File: config.mk
export PLATFORM = asap7
export DESIGN_NAME = camera_packer
export DESIGN_NICKNAME = d
export VERILOG_FILES = /design/src/rtl/camera_packer.sv
export SDC_FILE = /design/constraint.sdc
export NUM_CORES = 1
export LEC_CHECK = 0
export BUFFER_PORTS_ARGS = -buffer_cell BUFx2_ASAP7_75t_R
export CORE_UTILIZATION = 53
export CORNER = BC
export DETAILED_ROUTE_END_ITERATION = 12
export HOLD_SLACK_MARGIN = 5.0
export PLACE_DENSITY_LB_ADDON = 0.08
export RECOVER_POWER = 25
export SLEW_MARGIN = 0
export SYNTH_ARGS = -nofsm -noshare
export SYNTH_HDL_FRONTEND = slang
export SYNTH_SLANG_ARGS = --single-unit
File: constraint.sdc
# times in ps, capacitances in fF
create_clock -name pclk -period 190 [get_ports pclk]
set_input_delay 28.5 -clock pclk [delete_from_list [all_inputs] [get_ports pclk]]
set_output_delay 28.5 -clock pclk [all_outputs]
set_load 1 [all_outputs]
File: src/rtl/camera_packer.sv
// camera_packer: captures sensor frames (vsync/href) and packs PACK consecutive
// pixels per channel into one wide word per FIFO write, for CHANNELS channels.
// Optional build macro CAMERA_PACKER_TEST_PATTERN_EN replaces captured pixels
// with (column + line_count) on every channel; timing is unchanged.
// Handshake: wrreq is a one-cycle strobe qualifying wr_data; a word is only
// written when wr_full is low on the cycle it completes, otherwise it is
// dropped and overflow latches until the next frame start.
// state_dbg encoding: 0 IDLE, 1 WAIT_FRAME, 2 WAIT_LINE, 3 ACTIVE.
module camera_packer #(
    parameter int PIX_W        = 8,
    parameter int PACK         = 2,
    parameter int CHANNELS     = 3,
    parameter int IMAGE_WIDTH  = 512,
    parameter int IMAGE_HEIGHT = 512,
    parameter int CNT_W        = 12
) (
    input  logic                            pclk,
    input  logic                            reset,
    input  logic                            en_wr,
    input  logic                            vsync,
    input  logic                            href,
    input  logic [CHANNELS*PIX_W-1:0]       pix_data,
    input  logic                            wr_full,
    output logic [CHANNELS*PACK*PIX_W-1:0]  wr_data,
    output logic                            wrreq,
    output logic                            line_done,
    output logic                            frame_done,
    output logic                            overflow,
    output logic                            short_line,
    output logic [CNT_W-1:0]                line_count,
    output logic [1:0]                      state_dbg
);

    localparam int LANE_W = (PACK > 1) ? $clog2(PACK) : 1;

    typedef enum logic [1:0] {
        IDLE       = 2'd0,
        WAIT_FRAME = 2'd1,
        WAIT_LINE  = 2'd2,
        ACTIVE     = 2'd3
    } state_t;

    state_t state, state_nxt;

    logic                                   vsync_reg, href_reg;
    logic                                   vs_rise, href_rise;
    logic [CNT_W-1:0]                       pix_cnt, eff_cnt, line_count_inc;
    logic [LANE_W-1:0]                      lane_idx, eff_lane, lane_nxt;
    logic [CHANNELS-1:0][PACK-1:0][PIX_W-1:0] shadow, shadow_nxt;
    logic [CHANNELS-1:0][PIX_W-1:0]         pix_in;
    logic accept, word_done, line_end, short_end, frame_end, frame_start, abort;

    assign vs_rise        = vsync & ~vsync_reg;
    assign href_rise      = href & ~href_reg;
    assign line_count_inc = line_count + 1'b1;
    assign state_dbg      = state;

`ifdef CAMERA_PACKER_TEST_PATTERN_EN
    logic [CNT_W-1:0] column;
    logic [CNT_W-1:0] pattern_sum;

    // Synthetic pixel: column index within the line plus the line number.
    always_comb begin
        column      = CNT_W'(IMAGE_WIDTH) - eff_cnt;
        pattern_sum = column + line_count;
        for (int c = 0; c < CHANNELS; c++) begin
            pix_in[c] = PIX_W'(pattern_sum);
        end
    end
`else
    // Sensor pixel bus split into per-channel pixels.
    always_comb begin
        for (int c = 0; c < CHANNELS; c++) begin
            pix_in[c] = pix_data[c*PIX_W +: PIX_W];
        end
    end
`endif

    // Next-state logic plus the per-cycle capture/word/line events.
    always_comb begin
        state_nxt   = state;
        accept      = 1'b0;
        eff_cnt     = pix_cnt;
        eff_lane    = lane_idx;
        word_done   = 1'b0;
        line_end    = 1'b0;
        short_end   = 1'b0;
        frame_end   = 1'b0;
        frame_start = 1'b0;
        abort       = 1'b0;
        if (!en_wr) begin
            state_nxt = IDLE;
        end else begin
            unique case (state)
                IDLE: state_nxt = WAIT_FRAME;
                WAIT_FRAME: begin
                    if (vs_rise) begin
                        frame_start = 1'b1;
                        state_nxt   = WAIT_LINE;
                    end
                end
                WAIT_LINE: begin
                    if (vs_rise) begin
                        abort = 1'b1;
                    end else if (href_rise) begin
                        // The pixel on the rising-edge cycle is already valid.
                        accept    = 1'b1;
                        eff_cnt   = CNT_W'(IMAGE_WIDTH);
                        eff_lane  = '0;
                        state_nxt = ACTIVE;
                    end
                end
                ACTIVE: begin
                    if (vs_rise) begin
                        abort     = 1'b1;
                        state_nxt = WAIT_LINE;
                    end else if (href) begin
                        accept = 1'b1;
                    end else begin
                        // Line cut short: flush any partially filled word.
                        short_end = 1'b1;
                        line_end  = 1'b1;
                        word_done = (lane_idx != '0);
                    end
                end
                default: state_nxt = IDLE;
            endcase
            if (accept) begin
                word_done = (eff_lane == LANE_W'(PACK - 1)) || (eff_cnt == CNT_W'(1));
                line_end  = (eff_cnt == CNT_W'(1));
            end
            if (line_end) begin
                if (line_count_inc == CNT_W'(IMAGE_HEIGHT)) begin
                    frame_end = 1'b1;
                    state_nxt = WAIT_FRAME;
                end else begin
                    state_nxt = WAIT_LINE;
                end
            end
        end
    end

    // Shadow word assembly; lane 0 clears the word so unused lanes read as 0.
    always_comb begin
        lane_nxt   = (eff_lane == LANE_W'(PACK - 1)) ? '0 : eff_lane + 1'b1;
        shadow_nxt = shadow;
        if (accept) begin
            for (int c = 0; c < CHANNELS; c++) begin
                if (eff_lane == '0) begin
                    shadow_nxt[c] = '0;
                end
                shadow_nxt[c][eff_lane] = pix_in[c];
            end
        end
    end

    // State, counters, output strobes and sticky flags.
    always_ff @(posedge pclk or negedge reset) begin
        if (!reset) begin
            state      <= IDLE;
            vsync_reg  <= 1'b0;
            href_reg   <= 1'b0;
            pix_cnt    <= '0;
            lane_idx   <= '0;
            shadow     <= '0;
            wr_data    <= '0;
            wrreq      <= 1'b0;
            line_done  <= 1'b0;
            frame_done <= 1'b0;
            overflow   <= 1'b0;
            short_line <= 1'b0;
            line_count <= '0;
        end else begin
            state      <= state_nxt;
            vsync_reg  <= vsync;
            href_reg   <= href;
            shadow     <= shadow_nxt;
            wrreq      <= word_done & ~wr_full;
            line_done  <= line_end;
            frame_done <= frame_end;
            if (word_done) begin
                wr_data <= shadow_nxt;
            end
            if (word_done && wr_full) begin
                overflow <= 1'b1;
            end else if (frame_start) begin
                overflow <= 1'b0;
            end
            if (short_end) begin
                short_line <= 1'b1;
            end else if (frame_start) begin
                short_line <= 1'b0;
            end
            if (frame_start || abort) begin
                line_count <= '0;
            end else if (line_end) begin
                line_count <= line_count_inc;
            end
            if (accept && state_nxt == ACTIVE) begin
                pix_cnt  <= eff_cnt - 1'b1;
                lane_idx <= lane_nxt;
            end else if (state_nxt != ACTIVE) begin
                pix_cnt  <= '0;
                lane_idx <= '0;
            end
        end
    end

endmodule

Yosys cells after proc, flatten, opt, wreduce, memory -nomap -nowiden. Index checks and enable logic that the tools add are counted.

Bits in registers: 130. Input port bits: 30. Word-level logic and storage cells: 114. Bits in latches: 0. Bits in writable memories: 0. Memories: 0. ROM bits: 0.

Multiplexer cells: 66. Add/sub/neg operators: 3. Shift-type cells: 0. Multipliers: 0. Divide/modulo/power cells: 0. Bitwise gates (word level): 6. Reduce and logical (&&, ||, !) cells: 12. Eq/ne operators: 7. $lt $le $gt $ge: 2.

Operators by type and width (number): $mux W12 (9); $mux W16 (6); $bwmux W16 (3); $mux W48 (1); $mux W1 (37); $add A12 B1 Y12 const B (1); $eq A12 B1 Y1 const B (1); $eq A12 B10 Y1 const B (1); $mux W2 (6); $sub A12 B1 Y12 const B (1); $demux W8 S1 (1); $mux W8 (1); $reduce_bool A2 Y1 (4); $eq A2 B2 Y1 const B (3); $pmux W2 S3 (1); $reduce_or A2 Y1 (2); $and A1 B1 Y1 (3); $logic_and A1 B1 Y1 (3); $not A1 Y1 (3); $eq A2 B1 Y1 const B (1); $logic_not A2 Y1 (1); $logic_or A1 B1 Y1 (2); $lt A1 B2 Y1 const B (1); $ne A2 B2 Y1 const B (1); other kinds (3) (3).

Longest topological paths before layout. Gate-level depths: netlist of run 1.

Depth in word-level cells: 14. Gate-level depth with buffers: 7.

Worst setup path after synthesis of run 1. OpenSTA, ideal clock, no wires.

Kind: register to register. Start: register state[1], in the netlist state_dbg[1]. End: register wr_data[16]. Arrival time: 199.9 ps. Setup slack: -24.7 ps. Stages on the path, launching flop included: 8. Clock period less this slack: 214.7 ps. Path buffers: 2. Cell sequence: DFFASRHQNx1 > AOI211x1 > AND4x1 > OR2x2 > BUFx3 > BUFx6f > AND2x2 > OA31x2.

Cells in the longest elaborated chain, start to end: 10. Elaborated cells on any way between the ends: 24. Those cells by class: order compare (2); eq/ne (3); mux (17); reduce/logical (2).

RTL lines: from (decl) (line 43) `state_t state, state_nxt;`; from (signal assigned) (line 174) `state <= state_nxt;`; $eq A2 B2 Y1 (line 94) `unique case (state)`; $mux W1 (line 94); $mux W1 (2 in a row) (line 91) `if (!en_wr) begin`; $lt A1 B2 Y1 (not written as such) / $ge A1 B1 Y1 (equally long branches) (line 152) `shadow_nxt[c][eff_lane] = pix_in[c];`; $logic_and A1 B1 Y1 (not written as such) (line 152); $mux W8 (not written as such) (line 152); $demux W8 S1 (line 152); $bwmux W16 (line 152); $mux W48 (line 147) `if (accept) begin`; to (signal assigned) (line 182) `wr_data <= shadow_nxt;`; to (decl) (line 24) `output logic [CHANNELS*PACK*PIX_W-1:0] wr_data,`.

Several ways; a longest one is shown, not always the timed one. The select of a mux whose other input is x is not followed. A chain may end at the register's enable or synchronous reset.

Final worst setup path of run 1.
Start: register pix_cnt[7]. End: register line_count[3].

Cells in the longest elaborated chain, start to end: 9.

RTL lines: from (decl) (line 47) `logic [CNT_W-1:0] pix_cnt, eff_cnt, line_count_inc;`; from (signal assigned) (line 200) `pix_cnt <= eff_cnt - 1'b1;`; $mux W12 (line 105) `end else if (href_rise) begin`; $mux W12 (line 103) `if (vs_rise) begin`; $mux W12 * (line 94); $mux W12 * (line 91); $eq A12 B1 Y1 * (line 130) `line_end = (eff_cnt == CNT_W'(1));`; $mux W1 * (line 128) `if (accept) begin`; $mux W1 * (2 in a row) (line 91); $reduce_bool A2 Y1 (no source line) *; to (signal assigned) (line 197) `line_count <= line_count_inc;`; to (decl) (line 30) `output logic [CNT_W-1:0] line_count,`.

Mark *: on every way between the ends. The rest lies on a longest branch, timed or not. The select of a mux whose other input is x is not followed.

==> results of run 1 <==
how the worst max path moves through the flow:
stage | startpoint | endpoint | cells past startpoint
after global placement | pix_cnt[7] | wr_data[21] | 6
after global routing | pix_cnt[9] | wr_data[5] | 6
after CTS | pix_cnt[7] | wr_data[5] | 6
final | pix_cnt[7] | line_count[3] | 7
after detailed placement | vsync_reg | wr_data[7] | 7
after floorplan | state_dbg[1] | wr_data[16] | 7
per-stage QoR:
step                      utilization [%]  power [mW]  std cells  TNS (ps)  area, µm²
after global routing                 76.7        2.62       1084      -880        130
after global placement               66.7        1.30        950      -266        113
final                                76.7        2.56       1084      -634        130
after detailed placement             66.7        1.30        950      -499        113
after CTS                            74.3        2.51       1068      -371        126
after floorplan                         -        1.19        709     -1177       99.0
synthesized netlist by cell type, drive strengths merged:
cell type / instances
AO32: 2
OA21: 42
NAND2: 7
AO21: 56
INV: 96
TIEHI: 1
OA211: 3
OR3: 11
DFFASRHQN: 130
OAI21: 5
AND4: 8
BUF: 31
AOI211: 3
AOI21: 3
AO22: 24
OR4: 4
AO31: 3
OA31: 23
AND5: 5
NOR2: 28
OR2: 26
NOR3: 2
AND3: 18
AND2: 36
XNOR2: 10
OR5: 3
per-layer routing:
metal,track usage (%),vias up,share of wire [%]
M7,0,-,0
M6,0,0,0
M5,2.96,0,3.0
M4,3.00,73,10
M3,23.8,477,53
M2,24.6,3900,34
M1,-,2589,-
where the power goes:
| part | switching [mW] | internal, mW |
|---|---|---|
| registers | 0.0624 | 0.815 |
| clock network | 0.397 | 0.776 |
| logic | 0.228 | 0.279 |
kinds of logic (layout without fill, tap and decap cells):
kind of cell | count (synthesis) | in the layout
compound gates | 164 | 165
xor+xnor | 10 | 10
buf+inv | 127 | 405
flops | 130 | 130
other cells | 1 | 130
simple gates | 148 | 148
critical path: stages, from the launching register on:
cell	delay (ps)
DFFASRHQNx1	43
AND3x1	23
AND5x2	33
BUFx3	15
AOI21x1	12
BUFx6f	20
OR3x1	24
AOI21x1	10
final cells by class:
type,count,area (µm²)
Sequential cell,130,49.3
Fill cell,813,39.7
Multi-Input combinational cell,323,38.3
Timing Repair Buffer,278,24.6
Tie cell,130,5.69
Clock buffer,30,5.41
Inverter,96,4.23
Tap cell,96,2.80
Clock inverter,1,0.0875
timing repair:
item                       in CTS  in global routing
gates cloned                    6                  2
pin swaps                      12                 30
setup endpoints to repair      86                105
resized for setup              22                 54
hold buffers                   73                  8
setup buffers                   8                  6
hold endpoints to repair      123                 10
==> flow_summary.yaml, run 1 <==
floorplanning:
  num_rows: 48
  die_h_um: 15.2
  core_um2: 170
  fp.dieW_um: 15.2
  pin_count: 97
  die_area_um2: 230
  start_util_pct: 54.1
sta:
  setup_ws_ps: -14.9
  final-hold-violation-count: 0
  fin_worst_skew_ps: 11.9
  rsz0062_at_grt: "yes"
  fin_crit_sh_pct: 108
  timing.final.crit_period_ps: 205
  finalSetupViolCount: 78
  worst_slew_pin_slew_ps: 110
  slew_headroom_pct: 65.7
  fmax_ghz: 4.88
  slew_viol_final: 0
  hold_ws_ps: 5.29
pwr:
  p_leak_nw: 79.8
  vdd_drop_max_mv: 8.20
  powerDensity_nw_per_um2: 19600
grt:
  grt_pass1_vias: 6814
  grt_first_pass_wirelength_mm: 3.29
  overflow: 0
  grt.total_usage_pct: 11.1
  grt_max_degree: 36
worst_setup_path:
  cp_data_arrival_time_ps: 249
  reg2reg_depth: 7
  worst_setup_path_end_kind: "flop"
  rrSetupSlack_ps: -15
  regToRegEndpoint: "line_count[3]"
  startpoint_type: "flop"
  critPathRequiredTime_ps: 234
  r2r-start: "pix_cnt[7]"
  critPathKind: "flop to flop"
  crit_fanout: 8
yosys:
  synth_area_leaders: "DFFASRHQNx1 (54%), OA31x2 (5.5%), AO21x1 (5.2%)"
  synth_top_area_cell: "DFFASRHQNx1"
  yosysSeqAreaShare_pct: 53.6
  synth-xor-area-share_pct: 1.74
  synth-adder-area-share_pct: 0
  synthCells: 580
  synth_top_cell_area_share_pct: 53.6
  yosysWarnings: 1
  synth-compound-area-share_pct: 22.2
  syn-mean-instance-area_um2: 0.159
  synth_area_um2: 92.0
  synth-simple-area-share_pct: 14.7
  synth_comb_area_leader: "compound AO/OA/AOI/OAI gates"
  ys_seq_elements: 130
  yosysUniqueCellTypes: 33
run:
  drv_cap: 0
run_status:
  outcome: "finished, violations left"
  violations: "setup timing"
finish:
  syn2layout_area_growth_pct: 41.8
  diodes: 0
  reg_top3: "shadow: 48 flops, wr_data: 48 flops"
  drive_above_1_share_pct: 50.7
  nets: 1006
  final_cell_mix: "BUFx2 (183), DFFASRHQNx1 (130), TIEHIx1 (130)"
  final_common_cell: "BUFx2"
routing:
  vias: 7039
  wl_mm: 2.07
  route.m3.wl_mm: 1.09
  wl_m2_um: 711
  wl_m4_um: 209
  drtPass1Iterations: 4
  initialDrtViolationCount: 116
  wire_per_inst_um: 1.91
  viasPerCell: 6.49
  ant_nets: 0
  drcViolationCount: 0
clock_network:
  htree_levels: 4
  clkLatencyLatePin_ps: 68
  cts_buffer_depth: 2
  cts-buffers-inserted: 17
  cts_tree: "built"
  clkTransAtPathRegs_ps: 12
  cts-root-buf: "BUFx4"
  clkSinkCount: 130
hold_path:
  hold_end: "href_reg"
  whs_path_depth: 4
  hold_class: "primary input to flop"
  hold_start: "href"
placed_design:
  io_buffers: 96
  place_ws_ps: -11.6
  gp_routability_congestion: 0.573
  hpwl_mm: 1.37
No activity file was read; power rests on OpenSTA's default activity.
==> run 2: changes to the inputs <==
--- a/config.mk
+++ b/config.mk
@@ -10,8 +10,9 @@
 export CORNER = BC
 export DETAILED_ROUTE_END_ITERATION = 12
 export HOLD_SLACK_MARGIN = 5.0
-export PLACE_DENSITY_LB_ADDON = 0.08
+export PLACE_DENSITY = 0.79
 export RECOVER_POWER = 25
+export SETUP_SLACK_MARGIN = 30.0
 export SLEW_MARGIN = 0
 export SYNTH_ARGS = -nofsm -noshare
 export SYNTH_HDL_FRONTEND = slang
==> run 2 against run 1 <==
Effect of this change:
- the flow still finishes with violations (setup timing)
- clock skew shrank 7.3 ps
- clock power decreased by 7%
- clock-buffer cell count fell by 3
- die area did not move
- global-route usage up 0.47 points
- non-clock buffer count grew 31
- utilization up 1.6 points
- critical endpoint is now wr_data[33]
- largest power group unchanged
==> flow_summary.yaml, run 2 (same netlist as run 1, synthesis figures left out) <==
floorplanning:
  num_rows: 48
  fp.dieW_um: 15.2
  die_h_um: 15.2
  pin_count: 97
  start_util_pct: 54.1
  core_um2: 170
  die_area_um2: 230
clock_network:
  cts_tree: "built"
  clkLatencyLatePin_ps: 62
  clkTransAtPathRegs_ps: 11
  clkSinkCount: 130
  cts_buffer_depth: 2
  htree_levels: 4
  cts-root-buf: "BUFx4"
  cts-buffers-inserted: 17
run_status:
  violations: "setup timing"
  outcome: "finished, violations left"
routing:
  vias: 7402
  viasPerCell: 6.64
  initialDrtViolationCount: 199
  wire_per_inst_um: 2.08
  ant_nets: 0
  drcViolationCount: 0
  wl_mm: 2.32
  drtPass1Iterations: 4
pwr:
  pwr-share-clk_pct: 43.5
  internal-power_mw: 1.80
  power_switching_mw: 0.708
  powerDensity_nw_per_um2: 18800
  switching_share_pct: 28.2
  p_leak_nw: 83.6
  seq_power_share_pct: 35.0
  combPwrFrac_pct: 21.5
  vdd_drop_max_mv: 7.21
finish:
  drive_above_1_share_pct: 52.8
  nets: 1037
  fillers: 689
  diodes: 0
  final_cell_mix: "BUFx2 (151), BUFx3 (135), DFFASRHQNx1 (130), TIEHIx1 (130), INVx1 (86)"
  reg_top3: "shadow: 48 flops, wr_data: 48 flops"
  final_common_cell: "BUFx2"
  syn2layout_area_growth_pct: 44.8
  postLayoutCoreUtil_pct: 78.3
worst_setup_path:
  cp_slowest_cell: "DFFASRHQNx1"
  cp_data_arrival_time_ps: 250
  crit_fanout: 19
  critPathRequiredTime_ps: 237
  startpoint_type: "flop"
  worst_setup_path_end_kind: "flop"
  critPathKind: "flop to flop"
  rrSetupSlack_ps: -13
  path_delay_family: "compound AO/OA/AOI/OAI gates"
  cpPeakStageDelay_ps: 43
  crit_chain: "AND3x1 -> AND5x2 -> AO21x2 -> BUFx6f -> AO21x1 -> OA31x2"
  crit_buf_inv: 1
placed_design:
  io_buffers: 96
  hpwl_mm: 1.36
  gp_routability_congestion: 0.586
sta:
  finalSetupViolCount: 84
  fmax_ghz: 4.92
  final-hold-violation-count: 0
  final.setup.tns_ps: -650
  setup_ws_ps: -13.1
  fin_worst_skew_ps: 4.59
  timing.final.crit_period_ps: 203
  fin_crit_sh_pct: 107
  slew_viol_final: 0
  worst_slew_pin_slew_ps: 109
  slew_headroom_pct: 65.9
  rsz0062_at_grt: "yes"
grt:
  grt_first_pass_wirelength_mm: 3.41
  grt_pass1_vias: 6899
  grt.total_usage_pct: 11.6
  grt_max_degree: 32
  overflow: 0
hold_path:
  hold_class: "primary input to flop"
run:
  drv_cap: 0
-- run 2: stage by stage --
stage / total power [mW] / hold WS (ps) / setup slack [ps] / instances / area [µm²]
2_1_floorplan: 1.19 / 11.6 / -23.5 / 709 / 99.8
3_3_place_gp: 1.29 / 34.2 / -7.26 / 936 / 112
3_5_place_dp: 1.30 / 34.5 / -13.0 / 936 / 112
4_1_cts: 2.46 / 5.15 / -8.45 / 1066 / 128
5_1_grt: 2.57 / 5.07 / -16.5 / 1114 / 133
6_report: 2.51 / 8.00 / -13.1 / 1114 / 133
-- run 2: layer usage --
metal	GRT usage, %	wire (µm)	vias to the layer above
M7	0	0	-
M6	0	0	0
M5	3.30	65	0
M4	3.02	281	91
M3	25.1	1260	624
M2	25.1	709	4037
M1	-	-	2650
-- run 2: worst paths after layout --
check	cells past startpoint	startpoint	endpoint
min in group asynchronous	5	reset	wr_data[16]
worst max-delay path	6	pix_cnt[9]	wr_data[33]
worst min register to register	2	shadow[47]	shadow[47]
max in group asynchronous	5	reset	overflow
worst max register to register	6	pix_cnt[9]	wr_data[33]
worst min-delay path	4	pix_data[23]	shadow[47]
-- run 2: timing repair --
action / in CTS / in global routing
resized for setup: 72 / 41
endpoints found under the setup margin: 141 / 179
pin swaps: 46 / 26
cloned: 4 / 3
setup buffers: 24 / 32
hold buffers: 72 / 13
hold endpoints to repair: 126 / 16
-- run 2: layout make-up --
| cell class | instances | area [µm²] | area share (%) |
|---|---|---|---|
| Inverter | 96 | 4.34 | 3.26 |
| Timing Repair Buffer | 309 | 27.4 | 20.6 |
| Clock buffer | 27 | 4.78 | 3.59 |
| Tie cell | 130 | 5.69 | 4.27 |
| Tap cell | 96 | 2.80 | 2.10 |
| Clock inverter | 3 | 0.219 | 0.164 |
| Sequential cell | 130 | 49.3 | 37.0 |
| Multi-Input combinational cell | 323 | 38.7 | 29.0 |
-- run 2: worst min-delay path: stages --
cell    delay, ps
BUFx2          11
BUFx2          14
BUFx2          13
AO22x2         14
-- run 2: power groups by stage --
| stage | Clock [mW] | Combinational [mW] | Sequential, mW |
|---|---|---|---|
| detailed placement | 0 | 0.423 | 0.876 |
| floorplan | 0 | 0.312 | 0.877 |
| CTS | 1.09 | 0.500 | 0.874 |
| global route | 1.13 | 0.560 | 0.881 |
| global placement | 0 | 0.414 | 0.875 |
| finish | 1.09 | 0.541 | 0.878 |
==> run 3: changes to the inputs <==
--- a/config.mk
+++ b/config.mk
@@ -13,6 +13,7 @@
 export PLACE_DENSITY = 0.79
 export RECOVER_POWER = 25
 export SETUP_SLACK_MARGIN = 30.0
+export SKIP_CTS_REPAIR_TIMING = 1
 export SLEW_MARGIN = 0
 export SYNTH_ARGS = -nofsm -noshare
 export SYNTH_HDL_FRONTEND = slang
==> run 3 against run 2 <==
Effect of this change:
- sequential share of layout area up 0.34 points
- via count down 1.3%
- global-route usage down 1.5 points
- first-iteration DRC count down 7.5%
- the run still ends with setup timing unresolved
- largest power group unchanged
==> flow_summary.yaml, run 3 (same netlist as run 1, synthesis figures left out) <==
grt:
  grt_max_degree: 32
  grt_pass1_vias: 6153
  grt_first_pass_wirelength_mm: 2.99
  grt.total_usage_pct: 10.1
  overflow: 0
routing:
  wire_per_inst_um: 2.04
  initialDrtViolationCount: 184
  drtPass1Iterations: 3
  ant_nets: 0
  wl_m4_um: 291
  viasPerCell: 6.66
  wl_m2_um: 701
  drcViolationCount: 0
  wl_mm: 2.24
  vias: 7305
  route.m3.wl_mm: 1.17
finish:
  nets: 1020
  diodes: 0
  drive_above_1_share_pct: 52.1
  final_cell_mix: "BUFx2 (158), DFFASRHQNx1 (130), TIEHIx1 (130)"
  syn2layout_area_growth_pct: 43.4
  design_area_um2: 132
  reg_top3: "shadow: 48 flops, wr_data: 48 flops"
  final_common_cell: "BUFx2"
  fillers: 685
hold_path:
  hold_start: "pix_data[7]"
  hold_end: "shadow[15]"
  whs_path_depth: 4
  hold_class: "primary input to flop"
sta:
  fin_worst_skew_ps: 6.58
  slew_viol_final: 0
  fmax_ghz: 4.88
  finalSetupViolCount: 92
  rsz0062_at_grt: "yes"
  fin_crit_sh_pct: 108
  timing.final.crit_period_ps: 205
  setup_ws_ps: -14.8
  hold_ws_ps: 8.17
  final-hold-violation-count: 0
  worst_slew_pin_slew_ps: 102
  slew_headroom_pct: 68.3
pwr:
  p_leak_nw: 82.3
  powerDensity_nw_per_um2: 18900
  vdd_drop_max_mv: 6.73
placed_design:
  place_ws_ps: -13.0
  io_buffers: 96
  gp_routability_congestion: 0.586
  hpwl_mm: 1.36
  dpl_cell_area_um2: 112
worst_setup_path:
  crit_start: "pix_cnt[9]"
  worst_setup_path_end_kind: "flop"
  reg2reg_depth: 7
  startpoint_type: "flop"
  r2r-start: "pix_cnt[9]"
  crit_fanout: 7
  critPathKind: "flop to flop"
  rrSetupSlack_ps: -15
  cp_data_arrival_time_ps: 258
  regToRegEndpoint: "line_count[11]"
  critPathRequiredTime_ps: 244
clock_network:
  cts_buffer_depth: 2
  clkLatencyLatePin_ps: 63
  clkTransAtPathRegs_ps: 11
  cts-buffers-inserted: 17
  cts-root-buf: "BUFx4"
  htree_levels: 4
  cts_tree: "built"
  clkSinkCount: 130
floorplanning:
  num_rows: 48
  die_h_um: 15.2
  start_util_pct: 54.1
  core_um2: 170
  die_area_um2: 230
  fp.dieW_um: 15.2
  pin_count: 97
run_status:
  violations: "setup timing"
  outcome: "finished, violations left"
run:
  drv_cap: 0
-- run 3: worst max-delay path by stage --
stage | to | slack (ps)
after floorplan | wr_data[16] | -23
after global placement | wr_data[21] | -7
after detailed placement | wr_data[21] | -13
after CTS | wr_data[21] | -16
after global routing | line_count[11] | -20
final | line_count[11] | -15
-- run 3: critical path, cell delays in order (launching register included) --
cell	delay, ps
DFFASRHQNx1	43
AND3x1	24
AND5x2	32
BUFx3	14
AOI21x1	16
BUFx6f	21
OA211x2	23
OR3x1	19
-- run 3: layout make-up --
cell class,instances,area (µm²),share of cell area [%]
flip-flops and latches,130,49.3,37.4
multi-input cells,323,38.8,29.4
repair buffers,292,26.0,19.7
tie cells,130,5.69,4.31
clock buffers,27,4.78,3.62
inverters,96,4.36,3.30
well taps,96,2.80,2.12
clock inverters,3,0.219,0.166
-- run 3: power by group --
part	total, mW	switching (mW)	internal, mW
sequential	0.879	0.0641	0.815
clock	1.09	0.398	0.690
combinational	0.529	0.240	0.289
total	2.50	0.702	1.79
-- run 3: per-stage QoR --
stage / TNS (ps) / utilization, % / power [mW] / std cells
floorplan: -1373 / - / 1.19 / 709
global placement: -139 / 66.1 / 1.29 / 936
detailed placement: -344 / 66.1 / 1.30 / 936
CTS: -598 / 69.0 / 2.38 / 966
global route: -1203 / 77.6 / 2.56 / 1097
finish: -851 / 77.6 / 2.50 / 1097
-- run 3: per-layer routing --
metal | up-vias | share of wire, % | GRT usage [%]
M7 | - | 0.045 | 0
M6 | 2 | 0.089 | 0
M5 | 2 | 3.2 | 2.85
M4 | 84 | 13 | 3.12
M3 | 625 | 52 | 20.4
M2 | 3976 | 31 | 23.1
M1 | 2616 | - | -
